`config.mk`:
```
export PLATFORM = ihp-sg13g2
export DESIGN_NAME = universal_register_flat
export DESIGN_NICKNAME = d
export VERILOG_FILES = /design/src/rtl/universal_register_pkg.sv /design/src/rtl/universal_register_if.sv /design/src/rtl/universal_register_mod_step.sv /design/src/rtl/universal_register.sv /design/src/flat_wrapper.sv
export SDC_FILE = /design/constraint.sdc
export NUM_CORES = 1
export LEC_CHECK = 0
export BUFFER_PORTS_ARGS = -buffer_cell sg13g2_buf_2
export CAP_MARGIN = 20
export CELL_PAD_IN_SITES_DETAIL_PLACEMENT = 2
export CELL_PAD_IN_SITES_GLOBAL_PLACEMENT = 2
export CORE_ASPECT_RATIO = 1.1
export CORE_UTILIZATION = 37
export CTS_CLUSTER_DIAMETER = 30
export CTS_CLUSTER_SIZE = 5
export DETAILED_ROUTE_END_ITERATION = 6
export PLACE_DENSITY_LB_ADDON = 0.15
export SYNTH_ARGS = -nofsm -noshare
export SYNTH_HDL_FRONTEND = slang
export SYNTH_HIERARCHICAL = 1
export SYNTH_SLANG_ARGS = --single-unit
```
`constraint.sdc`:
```
create_clock -name clk -period 2.1 [get_ports clk]
set_input_delay 0.42 -clock clk [delete_from_list [all_inputs] [get_ports clk]]
set_output_delay 0.42 -clock clk [all_outputs]
set_load 0.1 [all_outputs]
```
`src/rtl/universal_register_pkg.sv`:
```
// Shared op-code definitions for universal_register and the FSMs that drive it.
package universal_register_pkg;

  localparam int unsigned OP_WIDTH = 3;

  typedef enum logic [OP_WIDTH-1:0] {
    OP_NONE = 3'd0,
    OP_LOAD = 3'd1,
    OP_INCR = 3'd2,
    OP_DECR = 3'd3,
    OP_SHL  = 3'd4,
    OP_SHR  = 3'd5,
    OP_ROL  = 3'd6,
    OP_CLR  = 3'd7
  } op_e;

endpackage

```
`src/rtl/universal_register_if.sv`:
```
// Control/data bundle between a controlling FSM (master) and universal_register (slave).
interface universal_register_if
  import universal_register_pkg::*;
#(
  parameter int unsigned WIDTH = 8
);

  logic [OP_WIDTH-1:0] ctrl;
  logic [WIDTH-1:0]    data_in;
  logic                serial_in;
  logic [WIDTH-1:0]    data_out;
  logic                serial_out;
  logic                carry;
  logic                borrow;
  logic                zero;
  logic                tc;

  modport master (
    output ctrl, data_in, serial_in,
    input  data_out, serial_out, carry, borrow, zero, tc
  );

  modport slave (
    input  ctrl, data_in, serial_in,
    output data_out, serial_out, carry, borrow, zero, tc
  );

endinterface

```
`src/rtl/universal_register_mod_step.sv`:
```
// Modulo increment/decrement step with limit detection (wrap or saturate).
module universal_register_mod_step #(
  parameter int unsigned WIDTH     = 8,
  parameter int unsigned MAX_VALUE = (2**WIDTH) - 1,
  parameter bit          SATURATE  = 1'b0
) (
  input  logic [WIDTH-1:0] i_data,
  output logic [WIDTH-1:0] o_incr,
  output logic             o_carry,
  output logic [WIDTH-1:0] o_decr,
  output logic             o_borrow
);

  localparam logic [WIDTH-1:0] MAX_V = WIDTH'(MAX_VALUE);
  localparam logic [WIDTH-1:0] ONE   = WIDTH'(1);

  // Increment: any value at or above the limit counts as hitting it.
  always_comb begin
    o_incr  = i_data + ONE;
    o_carry = 1'b0;
    if (i_data >= MAX_V) begin
      o_carry = 1'b1;
      o_incr  = SATURATE ? MAX_V : '0;
    end
  end

  // Decrement: only zero is a limit event; out-of-range values (left by shifts) snap to the limit.
  always_comb begin
    o_decr   = i_data - ONE;
    o_borrow = 1'b0;
    if (i_data == '0) begin
      o_borrow = 1'b1;
      o_decr   = SATURATE ? '0 : MAX_V;
    end else if (i_data > MAX_V) begin
      o_decr = MAX_V;
    end
  end

endmodule

```
`src/rtl/universal_register.sv`:
```
// WIDTH-bit register: load, modulo up/down count, shift/rotate, clear, with carry/borrow pulses.
module universal_register
  import universal_register_pkg::*;
#(
  parameter int unsigned WIDTH     = 8,
  parameter int unsigned MAX_VALUE = (2**WIDTH) - 1,
  parameter bit          SATURATE  = 1'b0
) (
  input  logic                clk,
  input  logic                async_nreset,
  universal_register_if.slave bus
);

  localparam logic [WIDTH-1:0] MAX_V = WIDTH'(MAX_VALUE);

  logic [WIDTH-1:0] r_data;
  logic             r_serial;
  logic             r_carry;
  logic             r_borrow;

  logic [WIDTH-1:0] w_data_nxt;
  logic             w_serial_nxt;
  logic             w_carry_nxt;
  logic             w_borrow_nxt;
  logic [WIDTH-1:0] w_incr;
  logic [WIDTH-1:0] w_decr;
  logic             w_step_carry;
  logic             w_step_borrow;
  op_e              w_op;

  assign w_op = op_e'(bus.ctrl);

  universal_register_mod_step #(
    .WIDTH     (WIDTH),
    .MAX_VALUE (MAX_VALUE),
    .SATURATE  (SATURATE)
  ) u_mod_step (
    .i_data   (r_data),
    .o_incr   (w_incr),
    .o_carry  (w_step_carry),
    .o_decr   (w_decr),
    .o_borrow (w_step_borrow)
  );

  // Operation mux: default holds data/serial_out and drops carry/borrow.
  always_comb begin
    w_data_nxt   = r_data;
    w_serial_nxt = r_serial;
    w_carry_nxt  = 1'b0;
    w_borrow_nxt = 1'b0;
    case (w_op)
      OP_NONE: ;
      OP_LOAD: w_data_nxt = (bus.data_in > MAX_V) ? MAX_V : bus.data_in;
      OP_INCR: begin
        w_data_nxt  = w_incr;
        w_carry_nxt = w_step_carry;
      end
      OP_DECR: begin
        w_data_nxt   = w_decr;
        w_borrow_nxt = w_step_borrow;
      end
      OP_SHL: begin
        w_data_nxt   = {r_data[WIDTH-2:0], bus.serial_in};
        w_serial_nxt = r_data[WIDTH-1];
      end
      OP_SHR: begin
        w_data_nxt   = {bus.serial_in, r_data[WIDTH-1:1]};
        w_serial_nxt = r_data[0];
      end
      OP_ROL: begin
        w_data_nxt   = {r_data[WIDTH-2:0], r_data[WIDTH-1]};
        w_serial_nxt = r_data[WIDTH-1];
      end
      OP_CLR: begin
        w_data_nxt   = '0;
        w_serial_nxt = 1'b0;
      end
      default: ;
    endcase
  end

  // State registers with asynchronous active-low clear.
  always_ff @(posedge clk or negedge async_nreset) begin
    if (!async_nreset) begin
      r_data   <= '0;
      r_serial <= 1'b0;
      r_carry  <= 1'b0;
      r_borrow <= 1'b0;
    end else begin
      r_data   <= w_data_nxt;
      r_serial <= w_serial_nxt;
      r_carry  <= w_carry_nxt;
      r_borrow <= w_borrow_nxt;
    end
  end

  assign bus.data_out   = r_data;
  assign bus.serial_out = r_serial;
  assign bus.carry      = r_carry;
  assign bus.borrow     = r_borrow;
  assign bus.zero       = (r_data == '0);
  assign bus.tc         = (r_data == MAX_V);

endmodule

```
`src/flat_wrapper.sv`:
```
// flat-port wrapper written by rule: the top's interface ports become plain ports
module universal_register_flat import universal_register_pkg::*;
#(
  parameter int unsigned WIDTH     = 8,
  parameter int unsigned MAX_VALUE = (2**WIDTH) - 1,
  parameter bit          SATURATE  = 1'b0
)
  (clk, async_nreset, bus_ctrl, bus_data_in, bus_serial_in, bus_data_out, bus_serial_out, bus_carry, bus_borrow, bus_zero, bus_tc);
  universal_register_if #(.WIDTH(WIDTH)) bus_i ();
  input  logic clk;
  input  logic async_nreset;
  input wire logic [$bits(bus_i.ctrl)-1:0] bus_ctrl;
  input wire logic [$bits(bus_i.data_in)-1:0] bus_data_in;
  input wire logic [$bits(bus_i.serial_in)-1:0] bus_serial_in;
  output wire logic [$bits(bus_i.data_out)-1:0] bus_data_out;
  output wire logic [$bits(bus_i.serial_out)-1:0] bus_serial_out;
  output wire logic [$bits(bus_i.carry)-1:0] bus_carry;
  output wire logic [$bits(bus_i.borrow)-1:0] bus_borrow;
  output wire logic [$bits(bus_i.zero)-1:0] bus_zero;
  output wire logic [$bits(bus_i.tc)-1:0] bus_tc;
  assign bus_i.ctrl = bus_ctrl;
  assign bus_i.data_in = bus_data_in;
  assign bus_i.serial_in = bus_serial_in;
  assign bus_data_out = bus_i.data_out;
  assign bus_serial_out = bus_i.serial_out;
  assign bus_carry = bus_i.carry;
  assign bus_borrow = bus_i.borrow;
  assign bus_zero = bus_i.zero;
  assign bus_tc = bus_i.tc;
  universal_register #(.WIDTH(WIDTH), .MAX_VALUE(MAX_VALUE), .SATURATE(SATURATE)) u_core (.clk(clk), .async_nreset(async_nreset), .bus(bus_i));
endmodule
```
`ihp-sg13g2_excerpts/config.mk`:
```
# Excerpt of ihp-sg13g2/config.mk
# A value set with ?= is a default, which the design's own settings replace.
export DONT_USE_CELLS += \
sg13g2_lgcp_1 \
sg13g2_sighold \
sg13g2_slgcp_1 \
sg13g2_dfrbp_2
export IO_PLACER_V ?= Metal2
export IO_PLACER_H ?= Metal3
export MIN_ROUTING_LAYER    ?= Metal2
export MAX_ROUTING_LAYER    ?= Metal5
```
`ihp-sg13g2_excerpts/tech.lef`:
```
# Excerpt of ihp-sg13g2/lef/sg13g2_tech.lef
LAYER Metal1
  TYPE ROUTING ;
  DIRECTION HORIZONTAL ;
  PITCH 0.42 ;
  WIDTH 0.16 ;
END Metal1
LAYER Metal2
  TYPE ROUTING ;
  DIRECTION VERTICAL ;
  PITCH 0.48 ;
  WIDTH 0.20 ;
END Metal2
LAYER Metal3
  TYPE ROUTING ;
  DIRECTION HORIZONTAL ;
  PITCH 0.42 ;
  WIDTH 0.20 ;
END Metal3
LAYER Metal4
  TYPE ROUTING ;
  DIRECTION VERTICAL ;
  PITCH 0.48 ;
  WIDTH 0.20 ;
END Metal4
LAYER Metal5
  TYPE ROUTING ;
  DIRECTION HORIZONTAL ;
  PITCH 0.42 ;
  WIDTH 0.20 ;
END Metal5
# Excerpt of ihp-sg13g2/lef/sg13g2_stdcell.lef
SITE CoreSite
  CLASS CORE ;
  SIZE 0.48 BY 3.78 ;
END CoreSite
```
`ihp-sg13g2_excerpts/setRC.tcl`:
```
# Excerpt of ihp-sg13g2/setRC.tcl
# Resistance in kohm and capacitance in pF, per um of wire. Final timing uses extracted values instead.
set_layer_rc -layer Metal2 -resistance 2.53519E-03 -capacitance 1.69121E-04
set_layer_rc -layer Metal3 -resistance 1.54329E-03 -capacitance 1.82832E-04
set_layer_rc -layer Metal4 -resistance 6.31424E-04 -capacitance 1.66454E-04
set_layer_rc -layer Metal5 -resistance 6.84051E-04 -capacitance 8.57431E-05
set_wire_rc -signal -resistance 2.07259E-03 -capacitance 1.73072E-04
set_wire_rc -clock -resistance 2.48603E-03 -capacitance 1.44812E-04
```
`ihp-sg13g2_excerpts/cells.lib`:
```
/* Excerpt of the cell library that the flow read, with its values unchanged. Cells: for some kinds
   of gate, the type with the most instances after synthesis of the first run. It also covers part
   of the worst setup path after layout of the first run. Some of that path's arcs have their delay
   table, with only the index points near the path's slews and loads. The other tables are samples,
   cut to their first index points. Everything else is left out. */
/* ihp-sg13g2/lib/sg13g2_stdcell_typ_1p20V_25C.lib */
library (sg13g2_stdcell_typ_1p20V_25C) {
  delay_model : table_lookup;
  capacitive_load_unit (1,pf);
  leakage_power_unit : "1pW";
  time_unit : "1ns";
  voltage_unit : "1V";
  nom_temperature : 25;
  nom_voltage : 1.2;
  operating_conditions (sg13g2_stdcell_typ_1p20V_25C) {
    process : 1;
    temperature : 25;
    voltage : 1.2;
  }
  power_lut_template (POWER_7x7ds1) {
    variable_1 : input_transition_time;
    variable_2 : total_output_net_capacitance;
  }
  lu_table_template (TIMING_DELAY_7x7ds1) {
    variable_1 : input_net_transition;
    variable_2 : total_output_net_capacitance;
  }
  power_lut_template (passive_POWER_7x1ds1) {
    variable_1 : input_transition_time;
  }
  cell (sg13g2_a22oi_1) {
    area : 10.8486;
    cell_leakage_power : 138.865;
    pin (Y) {
      direction : "output";
      function : "!((A1*A2)+(B1*B2))";
      max_capacitance : 0.3;
      internal_power () {
        related_pin : "B2";
        rise_power (POWER_7x7ds1) {
          index_1 ("0.0186, 0.0966");
          index_2 ("0.001, 0.0234");
          values ( \
            "0.00281697, 0.00308297", \
            "0.0025287, 0.00283682" \
          );
        }
      }
    }
    pin (A1) {
      direction : "input";
      capacitance : 0.00310361;
      rise_capacitance : 0.00308057;
      fall_capacitance : 0.00312665;
    }
    pin (A2) {
      direction : "input";
      capacitance : 0.00309569;
      rise_capacitance : 0.00314706;
      fall_capacitance : 0.00304433;
    }
    pin (B1) {
      direction : "input";
      capacitance : 0.00303787;
      rise_capacitance : 0.00317505;
      fall_capacitance : 0.0029007;
    }
    pin (B2) {
      direction : "input";
      capacitance : 0.00301539;
      rise_capacitance : 0.00307879;
      fall_capacitance : 0.002952;
    }
  }
  cell (sg13g2_buf_1) {
    area : 7.2576;
    pin (X) {
      direction : "output";
      function : "A";
      max_capacitance : 0.3;
      timing () {
        related_pin : "A";
        timing_sense : positive_unate;
        timing_type : combinational;
        cell_rise (TIMING_DELAY_7x7ds1) {
          index_1 ("0.0186, 0.0966");
          index_2 ("0.0234, 0.039");
          values ( \
            "0.115315, 0.158891", \
            "0.149228, 0.192875" \
          );
        }
      }
    }
    pin (A) {
      direction : "input";
      capacitance : 0.00226339;
      rise_capacitance : 0.00229273;
      fall_capacitance : 0.00223405;
    }
  }
  cell (sg13g2_dfrbpq_1) {
    area : 48.9888;
    cell_leakage_power : 510.516;
    pin (Q) {
      direction : "output";
      function : "IQ";
      max_capacitance : 0.3;
      timing () {
        related_pin : "CLK";
        timing_sense : non_unate;
        timing_type : rising_edge;
        cell_rise (TIMING_DELAY_7x7ds1) {
          index_1 ("0.0186, 0.0966");
          index_2 ("0.001, 0.0234");
          values ( \
            "0.156312, 0.221556", \
            "0.193883, 0.259702" \
          );
        }
      }
    }
    pin (CLK) {
      direction : "input";
      capacitance : 0.00276968;
      rise_capacitance : 0.00296935;
      fall_capacitance : 0.00253673;
      internal_power () {
        rise_power (passive_POWER_7x1ds1) {
          index_1 ("0.0186, 0.0966, 0.174");
          values ( \
            "0.0110468, 0.0106605, 0.0106869" \
          );
        }
      }
    }
    pin (D) {
      direction : "input";
      capacitance : 0.00141962;
      rise_capacitance : 0.00140953;
      fall_capacitance : 0.00142972;
    }
    pin (RESET_B) {
      direction : "input";
      capacitance : 0.00508666;
      rise_capacitance : 0.00509659;
      fall_capacitance : 0.00507838;
    }
    ff (IQ,IQN) {
      clear : "RESET_B'";
      clocked_on : "CLK";
      next_state : "D";
    }
  }
  cell (sg13g2_inv_1) {
    area : 5.4432;
    cell_leakage_power : 63.0032;
    pin (Y) {
      direction : "output";
      function : "!(A)";
      max_capacitance : 0.3;
    }
    pin (A) {
      direction : "input";
      capacitance : 0.00286745;
      rise_capacitance : 0.0029192;
      fall_capacitance : 0.00281571;
    }
  }
  cell (sg13g2_nand2_1) {
    area : 7.2576;
    cell_leakage_power : 81.2456;
    pin (Y) {
      direction : "output";
      function : "!(A*B)";
      max_capacitance : 0.3;
    }
    pin (A) {
      direction : "input";
      capacitance : 0.00288593;
      rise_capacitance : 0.00292764;
      fall_capacitance : 0.00284422;
    }
    pin (B) {
      direction : "input";
      capacitance : 0.00297812;
      rise_capacitance : 0.00309603;
      fall_capacitance : 0.0028602;
    }
  }
  cell (sg13g2_nand4_1) {
    area : 10.8864;
    pin (Y) {
      direction : "output";
      function : "!(A*B*C*D)";
      max_capacitance : 0.3;
      timing () {
        related_pin : "D";
        timing_sense : negative_unate;
        timing_type : combinational;
        cell_fall (TIMING_DELAY_7x7ds1) {
          index_1 ("0.0966, 0.174, 0.3294");
          index_2 ("0.001, 0.0234");
          values ( \
            "0.108794, 0.289985", \
            "0.1265, 0.313436", \
            "0.15249, 0.354015" \
          );
        }
      }
    }
    pin (A) {
      direction : "input";
      capacitance : 0.00287103;
      rise_capacitance : 0.00290247;
      fall_capacitance : 0.00283958;
    }
    pin (B) {
      direction : "input";
      capacitance : 0.00301034;
      rise_capacitance : 0.00310698;
      fall_capacitance : 0.00291369;
    }
    pin (C) {
      direction : "input";
      capacitance : 0.00302907;
      rise_capacitance : 0.00313842;
      fall_capacitance : 0.00291972;
    }
    pin (D) {
      direction : "input";
      capacitance : 0.00299934;
      rise_capacitance : 0.00312127;
      fall_capacitance : 0.00287742;
    }
  }
  cell (sg13g2_nor2_1) {
    area : 7.2576;
    pin (Y) {
      direction : "output";
      function : "!(A+B)";
      max_capacitance : 0.3;
      timing () {
        related_pin : "B";
        timing_sense : negative_unate;
        timing_type : combinational;
        cell_rise (TIMING_DELAY_7x7ds1) {
          index_1 ("0.0966, 0.174, 0.3294");
          index_2 ("0.001, 0.0234");
          values ( \
            "0.0583183, 0.203188", \
            "0.0706742, 0.236449", \
            "0.0875366, 0.294866" \
          );
        }
      }
    }
    pin (A) {
      direction : "input";
      capacitance : 0.00304068;
      rise_capacitance : 0.00301218;
      fall_capacitance : 0.00306918;
    }
    pin (B) {
      direction : "input";
      capacitance : 0.00291906;
      rise_capacitance : 0.00299277;
      fall_capacitance : 0.00284534;
    }
  }
}
```
Use of the excerpt's cells after synthesis of the first run
Instances and area: inv_1 (count 12, total area 65.3 µm²); dfrbpq_1 (count 11, total area 538.9 µm²); nand2_1 (count 10, total area 72.6 µm²); a22oi_1 (count 9, total area 97.6 µm²); nor2_1 (count 8, total area 58.1 µm²); nand4_1 (count 3, total area 32.7 µm²); buf_1 (count 1, total area 7.3 µm²); other types (22) (count 69, total area 976.1 µm²); all cells (count 123, total area 1848.5 µm²).

Slew, load and delay along the final worst setup path of the first run
Extracted parasitics: loads include the wires, and delays are computed at the effective capacitance, not at the whole load.

Kind: flip-flop to output port. Launch clock arrival: 0.1723 ns.

Arcs: dfrbpq_1 (timing arc CLK->Q, transitions rise->rise, wire delay to the input 0.0000 ns, input slew 0.0458 ns, fanout 3, output load 0.0098 pF, arc delay 0.1952 ns, arrival at the output 0.3675 ns); buf_1 (timing arc A->X, transitions rise->rise, wire delay to the input 0.0000 ns, input slew 0.0494 ns, fanout 8, output load 0.0367 pF, arc delay 0.1656 ns, arrival at the output 0.5332 ns); nand4_1 (timing arc D->Y, transitions rise->fall, wire delay to the input 0.0003 ns, input slew 0.1551 ns, fanout 1, output load 0.0083 pF, arc delay 0.1824 ns, arrival at the output 0.7159 ns); nor2_1 (timing arc B->Y, transitions fall->rise, wire delay to the input 0.0001 ns, input slew 0.1305 ns, fanout 1, output load 0.0037 pF, arc delay 0.0820 ns, arrival at the output 0.7981 ns); buf_2 (timing arc A->X, transitions rise->rise, wire delay to the input 0.0000 ns, input slew 0.0676 ns, fanout 1, output load 0.1031 pF, arc delay 0.2278 ns, arrival at the output 1.0258 ns).

Data arrival time: 1.0277 ns. Required time: 1.6800 ns. Slack: 0.6523 ns.

==> out/metrics.cfg, run 1 <==
[outcome]
outcome = finished, final reports clean

[clocking]
cts_hold_buf = 0
clkTransAtPathRegs_ps = 50
htreeDepth = 1
cts_resized = 0
post-cts-setup-buffers = 0
cts_tree = done
clock_sinks = 11
cts_made_buffers = 3
clk_path_buf_depth = 2
clk_latency_ps = 170
root_buffer = buf_4

[die]
ios = 27
chipWidth_um = 102.4
n_tap_cell = 0
core.rowCount = 19
die_area_mm2 = 0.01118
start_util = 0.3858
fp.coreArea_mm2 = 0.004792
die_h_um = 109.1

[yosys]
synth_top_flop_cell = dfrbpq_1
synth_top_area_share = 0.2915
synth_seq_cells = 11
synthTopCellsByArea = dfrbpq_1, xnor2_1, a221oi_1
synth.area.mux_share = 0.1031
yosysTopAreaCell = dfrbpq_1
synthTopCellsByCount = inv_1, dfrbpq_1, nand2_1
synthXorXnorAreaFrac = 0.08638
synth_area_mm2 = 0.001849
ys_warn_count = 5
yosys.cell_types.count = 29
netlist_instances = 123
synth_most_common_cell = inv_1
avgSynthCellArea_um2 = 15.03
synth_fp_nets = 137
ys_seq_area_frac = 0.2915
synth_comb_area_leader = simple AND/OR/NAND/NOR gates
synth_compound_area_frac = 0.1274
synthSimpleGateAreaFrac = 0.2699

[pwr]
power.density_mw_per_mm2 = 364.1
p_leak_nw = 171.0
irDropWorstVdd_uv = 2992

[worst_setup_path]
reg2reg_from = u_core/bus.data_out[3]
ff2ff_path_depth = 7
critPathCaptureType = output port
crit_type = reg -> out
arrival_ps = 1030
startpoint_type = register
rrSetupSlack_ps = 660
crit_fanout = 8
r2r-end = u_core/bus.data_out[7]
cp.required_ps = 1680

[global_routing]
grt_pass1_vias = 1076
grt_max_degree = 9
grtUsageTotal = 0.05639
gr-total-overflow = 0
grt_antenna_before_repair = 0
grt_pass1_wl_mm = 7.034

[timing]
tightest_slew_ps = 281.9
clock_skew_ps = 2.221
period_minus_slack_ps = 1448
fmax_mhz = 690.8
whs_ps = 308.1
drv_fanout = 0
finalCritPeriodShare = 0.6894
final-setup-viol-count = 0
hold_viol_final = 0
slew_headroom = 0.8876
fin_tns_setup_ps = 0
rsz0062_at_grt = false
drv_slew = 0

[route]
wirelength_metal2_mm = 2.495
vias = 1008
wl_mm = 4.427
metal3WireLength_mm = 1.890
drcViolationCount = 0
drt_iter0_drc = 65
via_per_inst = 6.300
first_pass_iters = 4
dr_wl_metal4_um = 40
antenna_left = 0
wire_per_inst_um = 27.67

[final_layout]
layout.nets = 175
fin_cells = 160
area_growth_pct = 12.37
drive_gt1_frac = 0.2438
utilization = 0.4335
antenna_cells = 0

[place]
place_congestion = 0.5005
port_buffers = 26
placed_cells = 156
post-dp-hpwl_mm = 3.493

[worst_hold_path]
min-delay-start = u_core/bus.serial_out
hold_end = u_core/bus.serial_out
hp-class = reg -> reg
hold-path-cell-count = 2

[flow_run]
drv_cap = 0

==> state kept, by name (all words and copies together), names as in the netlist <==
| signal | count |
|---|---|
| u_core/bus.borrow | 1 |
| u_core/bus.carry | 1 |
| u_core/bus.data_out | 8 |
| u_core/bus.serial_out | 1 |
==> worst max-delay path, stage by stage, from the launching register on <==
cell	delay (ps)
dfrbpq_1	200
buf_1	170
nand4_1	180
nor2_1	80
buf_2	230
==> stage by stage <==
step	instance area, µm²	setup slack (ps)	total power, mW
2_1_floorplan	1849	264.6	0.5886
3_3_place_gp	2029	766.5	0.6476
3_5_place_dp	2029	696.1	0.6565
4_1_cts	2077	638.0	0.7614
5_1_grt	2077	519.4	0.7928
6_report	2077	652.3	0.7565
==> cells by family (layout without fill, tap and decap cells) <==
| family | after synthesis | count (layout) |
|---|---|---|
| muxes | 9 | 9 |
| DFF | 11 | 11 |
| xor gates and xnor gates | 11 | 11 |
| AOI/OAI and AO/OA | 20 | 20 |
| and+or+nand+nor | 53 | 53 |
| buffers and inverters | 19 | 56 |
==> cells in the final DEF (no fill, tap or decap), drive strengths merged, types with 2 or more instances in the layout <==
master,synthesis,layout
nor2b,10,10
nand3,2,2
nand2,10,10
nor4,3,3
a21oi,3,3
nor3,10,10
mux2,8,8
inv,12,13
and2,3,3
xnor2,8,8
buf,7,43
and3,2,2
xor2,3,3
nand2b,2,2
nor2,8,8
nand4,3,3
a22oi,9,9
dfrbpq,11,11
a221oi,7,7
==> power by group <==
part	total, mW	switching (mW)	internal, mW
logic	0.315	0.210	0.104
registers	0.339	0.0221	0.316
clock network	0.103	0.0490	0.0540
total	0.756	0.281	0.475
==> cell type report <==
class / count / area (µm²)
Clock buffer: 3 / 43.55
Clock inverter: 1 / 5.443
Fill cell: 350 / 2714
Inverter: 12 / 65.32
Multi-Input combinational cell: 93 / 1085
Sequential cell: 11 / 538.9
Timing Repair Buffer: 40 / 339.3
==> routing by layer <==
layer	part of all wire	track usage
Metal2	0.56	0.1585
Metal3	0.43	0.07751
Metal4	0.0090	0.0008711
Metal5	0	0
==> worst max path at each step <==
stage / from / endpoint / slack, ps
floorplan: u_core/bus.data_out[0] / bus_tc / 260
global placement: u_core/bus.data_out[3] / u_core/bus.data_out[7] / 770
detailed placement: u_core/bus.data_out[3] / u_core/bus.data_out[7] / 700
CTS: u_core/bus.data_out[4] / bus_tc / 640
global route: u_core/bus.data_out[3] / u_core/bus.data_out[7] / 520
finish: u_core/bus.data_out[4] / bus_tc / 650
No activity file was read; power rests on OpenSTA's default activity.
==> run 2: changes to the inputs <==
- CORE_UTILIZATION: 37 -> 35
- clock period: 2.1 -> 1.5 ns (I/O delays scaled with it)
==> run 2 against run 1 <==
Net effect:
- utilization decreased by 0.37 points
- count of clock-buffer cells in the layout did not move
- critical path type unchanged
- critical endpoint unchanged
- flip-flop and latch count stayed put
- die area up 3.8%
- highest routed layer unchanged
- clock skew decreased by 0.57 ps
- routed wire length rose by 7.3%
==> out/metrics.cfg, run 2 (synthesis gave the netlist of run 1 again) <==
[outcome]
outcome = finished, final reports clean

[global_routing]
grt_antenna_before_repair = 0
grtUsageTotal = 0.05960
gr-total-overflow = 0
grt_pass1_vias = 1102
grt_max_degree = 9
grt_pass1_wl_mm = 7.574

[pwr]
power.density_mw_per_mm2 = 508.4
irDropWorstVdd_uv = 2024
clkPwrFrac = 0.135
combPwrFrac = 0.416
seqPwrFrac = 0.449
internal_power_uw = 674.8
switchingPower_uw = 402.5
p_leak_nw = 177.0
power.total_mw = 1.077
p_sw_frac = 0.3736

[route]
wl_mm = 4.748
drcViolationCount = 0
first_pass_iters = 4
wire_per_inst_um = 28.95
drt_iter0_drc = 91
via_per_inst = 6.140
vias = 1007
antenna_left = 0

[clocking]
clk_path_buf_depth = 2
cts_hold_buf = 0
cts_resized = 0
clock_sinks = 11
cts_tree = done
htreeDepth = 1
cts_made_buffers = 3
clk_latency_ps = 170
clkTransAtPathRegs_ps = 50
post-cts-setup-buffers = 0
root_buffer = buf_4

[worst_setup_path]
arrival_ps = 1050
critPathCaptureType = output port
cp.required_ps = 1200
crit_fanout = 7
cpMaxStageDelayCell = buf_2
path_buf_inv = 2
crit_family = buffers and inverters
cpPeakStageDelay_ps = 220
crit_type = reg -> out
startpoint_type = register
crit_chain = buf_1 -> nand4_1 -> nor2_2 -> buf_2

[timing]
slew_headroom = 0.8783
period_minus_slack_ps = 1350
fin_tns_setup_ps = 0
tightest_slew_ps = 305.1
clock_skew_ps = 1.650
fmax_mhz = 740.5
drv_fanout = 0
hold_viol_final = 0
rsz0062_at_grt = false
drv_slew = 0
final-setup-viol-count = 0
finalCritPeriodShare = 0.9003

[place]
post-dp-hpwl_mm = 3.979
port_buffers = 26
placed_cells = 160
place_congestion = 0.4893

[die]
die_h_um = 111.2
die_area_mm2 = 0.01160
fp.coreArea_mm2 = 0.004930
core.rowCount = 19
ios = 27
chipWidth_um = 104.3
start_util = 0.3750
n_tap_cell = 0

[worst_hold_path]
hp-class = in -> async

[final_layout]
fin_cells = 164
largest_reg_flops = 8
utilization = 0.4299
drive_gt1_frac = 0.2744
layout.nets = 179
mostFrequentLayoutCells = buf_2, buf_1, inv_1
area_growth_pct = 14.62
antenna_cells = 0
final_common_cell = buf_2

[flow_run]
drv_cap = 0

==> run 2: worst paths after layout <==
check                                        from                     end  slack [ps]  cells after the start
max                        u_core/bus.data_out[4]                  bus_tc         150                      4
min                                  async_nreset  u_core/bus.data_out[2]         330                      1
max reg2reg                u_core/bus.data_out[1]  u_core/bus.data_out[7]         200                      6
min reg2reg                 u_core/bus.serial_out   u_core/bus.serial_out         340                      2
max in group asynchronous            async_nreset  u_core/bus.data_out[6]         860                      2
min in group clk                    bus_serial_in  u_core/bus.data_out[7]         330                      3
==> run 2: area by class of cell <==
class / count / area [µm²]
fillers: 357 / 2811
multi-input cells: 93 / 1089
flip-flops and latches: 11 / 546.1
repair buffers: 44 / 370.1
inverters: 12 / 65.32
clock buffers: 3 / 43.55
clock inverters: 1 / 5.443
==> run 2: power groups by stage <==
stage               clock [mW]  combinational, mW  sequential [mW]
detailed placement           0              0.450            0.489
finish                   0.146              0.448            0.483
floorplan                    0              0.191            0.637
global route             0.157              0.483            0.489
CTS                      0.145              0.453            0.484
global placement             0              0.433            0.486
==> run 2: per-layer routing <==
layer,global-route usage,up-vias,routed length (µm)
Metal1,-,532,-
Metal2,0.1683,465,2792
Metal3,0.08129,10,1886
Metal4,0,0,68
Metal5,0,-,0
==> run 2: worst reg2reg max path, stage by stage (launching register included) <==
cell	delay (ps)
dfrbpq_2	240
nand4_1	300
nor3_2	200
xor2_1	100
mux2_2	140
a221oi_1	130
a22oi_1	80
==> run 2: metrics by stage <==
step / setup WS (ps) / hold slack [ps] / area [µm²]
3_5_place_dp: 195.9 / 327.5 / 2070
6_report: 149.5 / 325.7 / 2119
3_3_place_gp: 246.8 / 289.6 / 2070
4_1_cts: 135.2 / 327.5 / 2119
5_1_grt: 73.79 / 334.8 / 2119
2_1_floorplan: 73.55 / 397.0 / 1860
